<file path="config.mk">
export PLATFORM = ihp-sg13g2
export DESIGN_NAME = dcache_ctrl
export DESIGN_NICKNAME = d
export VERILOG_FILES = /design/src/rtl/dcache_ctrl.sv
export SDC_FILE = /design/constraint.sdc
export NUM_CORES = 2
export LEC_CHECK = 0
export BUFFER_PORTS_ARGS = -buffer_cell sg13g2_buf_4
export CORE_UTILIZATION = 50
export CTS_CLUSTER_DIAMETER = 100
export CTS_CLUSTER_SIZE = 5
export DETAILED_ROUTE_END_ITERATION = 10
export GPL_ROUTABILITY_DRIVEN = 0
export PLACE_DENSITY = 0.78
export SYNTH_ARGS = -nofsm -noshare
export SYNTH_HDL_FRONTEND = slang
export SYNTH_SLANG_ARGS = --single-unit
</file>
<file path="constraint.sdc">
create_clock -name clk -period 6.1 [get_ports clk]
set_input_delay 0.61 -clock clk [delete_from_list [all_inputs] [get_ports clk]]
set_output_delay 0.61 -clock clk [all_outputs]
set_load 0.01 [all_outputs]
</file>
<file path="src/rtl/dcache_ctrl.sv">
// Direct-mapped, write-through, no-write-allocate data cache controller for the MEM stage.
// Drives the pipeline-wide hit/advance signal and a registered req/ack port to main memory.
module dcache_ctrl #(
  parameter int LINES = 16,
  parameter int WORDS = 4
) (
  input  logic        clk,
  input  logic        rst_n,
  input  logic        mem_read,
  input  logic        mem_write,
  input  logic [31:0] addr,
  input  logic [31:0] write_data,
  output logic [31:0] read_data,
  output logic        hit,
  output logic        mem_req,
  output logic        mem_we,
  output logic [31:0] mem_addr,
  output logic [31:0] mem_wdata,
  input  logic [31:0] mem_rdata,
  input  logic        mem_ack
);

  localparam int OFF_W = $clog2(WORDS);
  localparam int IDX_W = $clog2(LINES);
  localparam int TAG_W = 30 - OFF_W - IDX_W;

  typedef enum logic [1:0] {
    IDLE,
    REFILL,
    WRITE
  } state_e;

  state_e             state_q, state_d;
  logic [OFF_W-1:0]   cnt_q, cnt_d;
  logic               mem_req_q, mem_req_d;
  logic               mem_we_q, mem_we_d;
  logic [31:0]        mem_addr_q, mem_addr_d;
  logic [31:0]        mem_wdata_q, mem_wdata_d;
  logic [LINES-1:0]   valid_q, valid_d;

  logic [TAG_W-1:0]   tag_mem  [LINES];
  logic [31:0]        data_mem [LINES][WORDS];

  logic [OFF_W-1:0]   offset;
  logic [IDX_W-1:0]   index;
  logic [TAG_W-1:0]   tag;
  logic               lookup_hit;
  logic               ack_live;
  logic               data_we;
  logic               tag_we;
  logic [OFF_W-1:0]   data_off;
  logic [31:0]        data_wval;
  logic               unused_addr_bits;

  assign offset           = addr[OFF_W+1:2];
  assign index            = addr[OFF_W+IDX_W+1:OFF_W+2];
  assign tag              = addr[31:OFF_W+IDX_W+2];
  assign unused_addr_bits = ^addr[1:0];
  assign lookup_hit       = valid_q[index] && (tag_mem[index] == tag);
  // An ack with no outstanding request is a stray pulse and must not move anything.
  assign ack_live         = mem_ack && mem_req_q;

  assign read_data = data_mem[index][offset];
  assign mem_req   = mem_req_q;
  assign mem_we    = mem_we_q;
  assign mem_addr  = mem_addr_q;
  assign mem_wdata = mem_wdata_q;

  // NOTE: sequential state uses non-blocking assignments only; all decisions live in always_comb.
  always_ff @(posedge clk or negedge rst_n) begin
    if (!rst_n) begin
      state_q     <= IDLE;
      cnt_q       <= '0;
      mem_req_q   <= 1'b0;
      mem_we_q    <= 1'b0;
      mem_addr_q  <= '0;
      mem_wdata_q <= '0;
      valid_q     <= '0;
    end else begin
      state_q     <= state_d;
      cnt_q       <= cnt_d;
      mem_req_q   <= mem_req_d;
      mem_we_q    <= mem_we_d;
      mem_addr_q  <= mem_addr_d;
      mem_wdata_q <= mem_wdata_d;
      valid_q     <= valid_d;
    end
  end

  // NOTE: tag and data arrays are deliberately not reset; the valid bits alone gate their use.
  always_ff @(posedge clk) begin
    if (data_we) data_mem[index][data_off] <= data_wval;
    if (tag_we)  tag_mem[index]            <= tag;
  end

  always_comb begin
    // NOTE: every variable gets a default first so no path can infer a latch.
    state_d     = state_q;
    cnt_d       = cnt_q;
    mem_req_d   = mem_req_q;
    mem_we_d    = mem_we_q;
    mem_addr_d  = mem_addr_q;
    mem_wdata_d = mem_wdata_q;
    valid_d     = valid_q;
    data_we     = 1'b0;
    tag_we      = 1'b0;
    data_off    = cnt_q;
    data_wval   = mem_rdata;
    unique case (state_q)
      IDLE: begin
        if (mem_write) begin
          state_d     = WRITE;
          mem_req_d   = 1'b1;
          mem_we_d    = 1'b1;
          mem_addr_d  = {addr[31:2], 2'b00};
          mem_wdata_d = write_data;
        end else if (mem_read && !lookup_hit) begin
          state_d    = REFILL;
          cnt_d      = '0;
          mem_req_d  = 1'b1;
          mem_we_d   = 1'b0;
          mem_addr_d = {tag, index, {OFF_W{1'b0}}, 2'b00};
        end
      end
      REFILL: begin
        if (ack_live) begin
          data_we    = 1'b1;
          cnt_d      = cnt_q + 1'b1;
          mem_addr_d = {tag, index, cnt_d, 2'b00};
          if (cnt_q == OFF_W'(WORDS - 1)) begin
            tag_we         = 1'b1;
            valid_d[index] = 1'b1;
            mem_req_d      = 1'b0;
            state_d        = IDLE;
          end
        end
      end
      WRITE: begin
        if (ack_live) begin
          if (lookup_hit) begin
            data_we   = 1'b1;
            data_off  = offset;
            data_wval = write_data;
          end
          mem_req_d = 1'b0;
          state_d   = IDLE;
        end
      end
      default: state_d = IDLE;
    endcase
  end

  always_comb begin
    hit = 1'b1;
    unique case (state_q)
      IDLE: begin
        if (mem_write)     hit = 1'b0;
        else if (mem_read) hit = lookup_hit;
      end
      REFILL:  hit = 1'b0;
      WRITE:   hit = ack_live;
      default: hit = 1'b1;
    endcase
  end

endmodule

</file>
==> impl_results.md <==
- Syn Area/Cell: between 30 and 40 um^2
- Slew margin rel.: approximately half
- Cell with the most instances after synthesis: dfrbpq_1
- Final TNS setup: 0 ns
- DR vias: a little under 70000
- Pin count of the biggest net entering global routing: 17
- Crit-path max FO: 8
- WL/cell: roughly 41 um
- Failing checks: max-fanout violations
- Max-fanout violation count: 1
- Launching point of the worst reg2reg path: tag_mem[1][13]
- Pre-Repair DR Iteration Count: 6
- Sw frac: between 15 and 20%
- Core footprint: 450000 um^2
- WP data arrival: approximately 4.2 ns
- Final HPWL DP: roughly 320000 um
- Critical path endpoint category: primary output
- Multiplexer share of the synthesized area: roughly 33%
- HP Start: tag_mem[6][2]
- Cell variety after synth: 39
- Max_cap viols: 0
- CTS Buf Count: 650
- Min Tclk post-route: ~4.8 ns
- R2R Setup Slk: 2.34 ns
- CTS clock-pin slew for the worst setup and hold paths: about 0.020 ns
- N_taps: 0
- Register area: 123000 um^2
- Worst-margin pin slew: around 1.3 ns
- XOR/XNOR share of the synthesized area: less than 1%
- Hold Vio Cnt, Final: 0
- Drt via density: between 6 and 7
- Post_cts resized: 0
- DR iter-0 viols: about 3800
- Max Slew Vio Count: 0
- Flops & latches, synth: 2516
- Initial antenna violation count: 3
- Area contributors post-synth: dfrbpq_1, mux2_1, mux4_1
- Post-layout util: 58.3%
- Reg power frac: around half
- Compound-Gate Fraction of Synth Area: 1.02%
- Area of the multi-input gates: approximately 80000 um^2
- First-pass GRT wire length: between 600000 and 700000 um
- Die area: between 500000 and 600000 um^2
- Layout area overhead: 15.9%
- Outcome: complete, but fails checks
- Top cell type's share of synthesized area: between 50% and 60%
- I/O pins: 200
- Latest clock arrival within the worst-skew pair: between 0.4 and 0.5 ns
- Nets: roughly 11000
- CP Launch Type: primary input
- FF-to-FF End: data_mem[1][62]
- Critical path class: primary input to primary output
- P_sw: about 6.9 mW
- Die Y: about 710 um
- Post-Place Cell Area: 233000 um^2
- DIE WIDTH: 708 um
- Worst-case clock buffer depth: 4
- Comb power frac: roughly 2.9%
- DRC violation count after routing: 0
- Min-Delay Endpoint: tag_mem[6][2]
- Fmax: 206 MHz
- Worst endpoint required time: between 5 and 6 ns
- Port Buffers: roughly 200
- H-tree level count: 7
- Main synth FF type: dfrbpq_1
- Top post-synthesis cells by count: dfrbpq_1, mux2_1, mux4_1
- Post-CTS Hold Buffers: 0
- Postcts setup bufs: 0
- Clock power frac: between 40% and 50%
- Worst Hold Depth: 2
- Synthesized area: ~230000 um^2
- Starting Density: just over 50%
- PnR Total Power: 45.5 mW
- Final period utilization: about four fifths
- Dominant cell type by area after synthesis: dfrbpq_1
- Final ANT Viol Nets: 0
- YS warnings: 1
- TritonCTS clock tree: done
- Design Area, Final: around 260000 um^2
- Synthesized instance count: roughly 7300
- Reg2Reg Depth: 12
- Gr ovfl total: 0
- Pleak: about 14000 nW
- Setup violators final: 0
- RSZ-0062 raised after global routing: false
- DRT Wirelength: 443000 um
- Clock Skew: between 0.015 and 0.02 ns
- Fin worst setup slack: around 1.3 ns
- Simple-Gate Fraction of Synth Area: about 1.5%
- Combinational family with the most area after synthesis: multiplexers
- Clock Sink Count: 2516
- Total track usage: 11.1%
- Register area share after synthesis: roughly 54%
- Worst vdd ir: roughly 6.3 mV
- Vias in the first global route: 75400
- Share of cells above drive strength 1: approximately a tenth
- Pint: approximately 39 mW
- Pre-CTS setup slack: between 1 and 1.5 ns
- Row count: between 150 and 200
- Layout fillers: 20200
- PwrDens: approximately 170 nW/um^2
- Min-delay worst type: flop to flop
- Clock root cell: buf_16
==> sequential cells by signal (all words and copies together) (netlist names) <==
signal     cells
data_mem    2048
tag_mem      384
mem_wdata     32
mem_addr      30
valid_q       16
cnt_q          2
state_q        2
mem_req        1
mem_we         1
==> placed cells by master (no fill, tap or decap), drive strengths merged, types with 11 or more instances in the layout <==
master and instances:
mux2 2490, inv 29, nor2b 12, dfrbpq 2516, mux4 767, nand4 11, nand3 34, nor3 20
nand2 168, buf 1946, xor2 12, a22oi 27, a21oi 48, nor2 71, tiehi 2432, or2 16
o21ai 139, nand2b 31
==> cell type report <==
type / instances / area share [%]
antenna: 1 / 0.00207
clock buffer: 659 / 11.4
clock inverter: 3 / 0.00622
inverter: 26 / 0.0546
multi-input combinational: 3898 / 30.6
sequential: 2516 / 47.0
tie: 2434 / 6.73
timing repair buffer: 1287 / 4.25
==> how the worst max path moves through the flow <==
| stage | start | end | slack [ns] | cells past startpoint |
|---|---|---|---|---|
| after floorplan | addr[5] | read_data[0] | 3.28 | 10 |
| after global placement | addr[4] | data_mem[4][56] | 1.15 | 15 |
| after detailed placement | addr[4] | data_mem[4][56] | 1.13 | 15 |
| after CTS | addr[4] | read_data[9] | 1.17 | 13 |
| after global routing | addr[4] | read_data[9] | 0.97 | 13 |
| final | addr[4] | read_data[9] | 1.26 | 13 |
==> routing by layer <==
layer   vias to the layer above  track usage, %  wire (um)
Metal5                        -          0.0522        841
Metal4                       55           0.313      11100
Metal3                     1406            17.5     192000
Metal2                    33400            27.1     239000
Metal1                    34600               -          -
==> kinds of logic (layout without fill, tap and decap cells) <==
kind of cell              after synthesis  in the layout
other                                   2           2435
buffers and inverters                 921           1975
muxes                                3257           3257
xor gates and xnor gates               20             20
DFF                                  2516           2516
and+or+nand+nor                       397            397
AOI/OAI and AO/OA                     224            224
==> per-stage QoR <==
stage / std cells / hold WS, ns
3_3_place_gp: 10200 / 0.272
5_1_grt: 10800 / 0.126
2_1_floorplan: 9769 / 0.262
3_5_place_dp: 10200 / 0.276
4_1_cts: 10800 / 0.119
6_report: 10800 / 0.283
==> critical path: stages <==
cell and delay, ns:
buf_4 0.10, buf_1 0.20, buf_1 0.26, buf_1 0.40, buf_1 0.37, buf_1 0.30
buf_1 0.38, buf_1 0.31, buf_1 0.35, mux4_1 0.32, mux4_1 0.25, mux4_1 0.25
buf_4 0.10
==> power by group through the flow <==
stage | clock network, mW | logic [mW] | registers, mW
finish | 21.9 | 1.31 | 22.4
global route | 22.5 | 1.40 | 22.4
CTS | 21.8 | 1.27 | 22.4
detailed placement | 0 | 1.27 | 22.5
global placement | 0 | 1.25 | 22.5
floorplan | 0 | 1.28 | 22.5
Note: power is estimated with default switching activity, not from simulation.
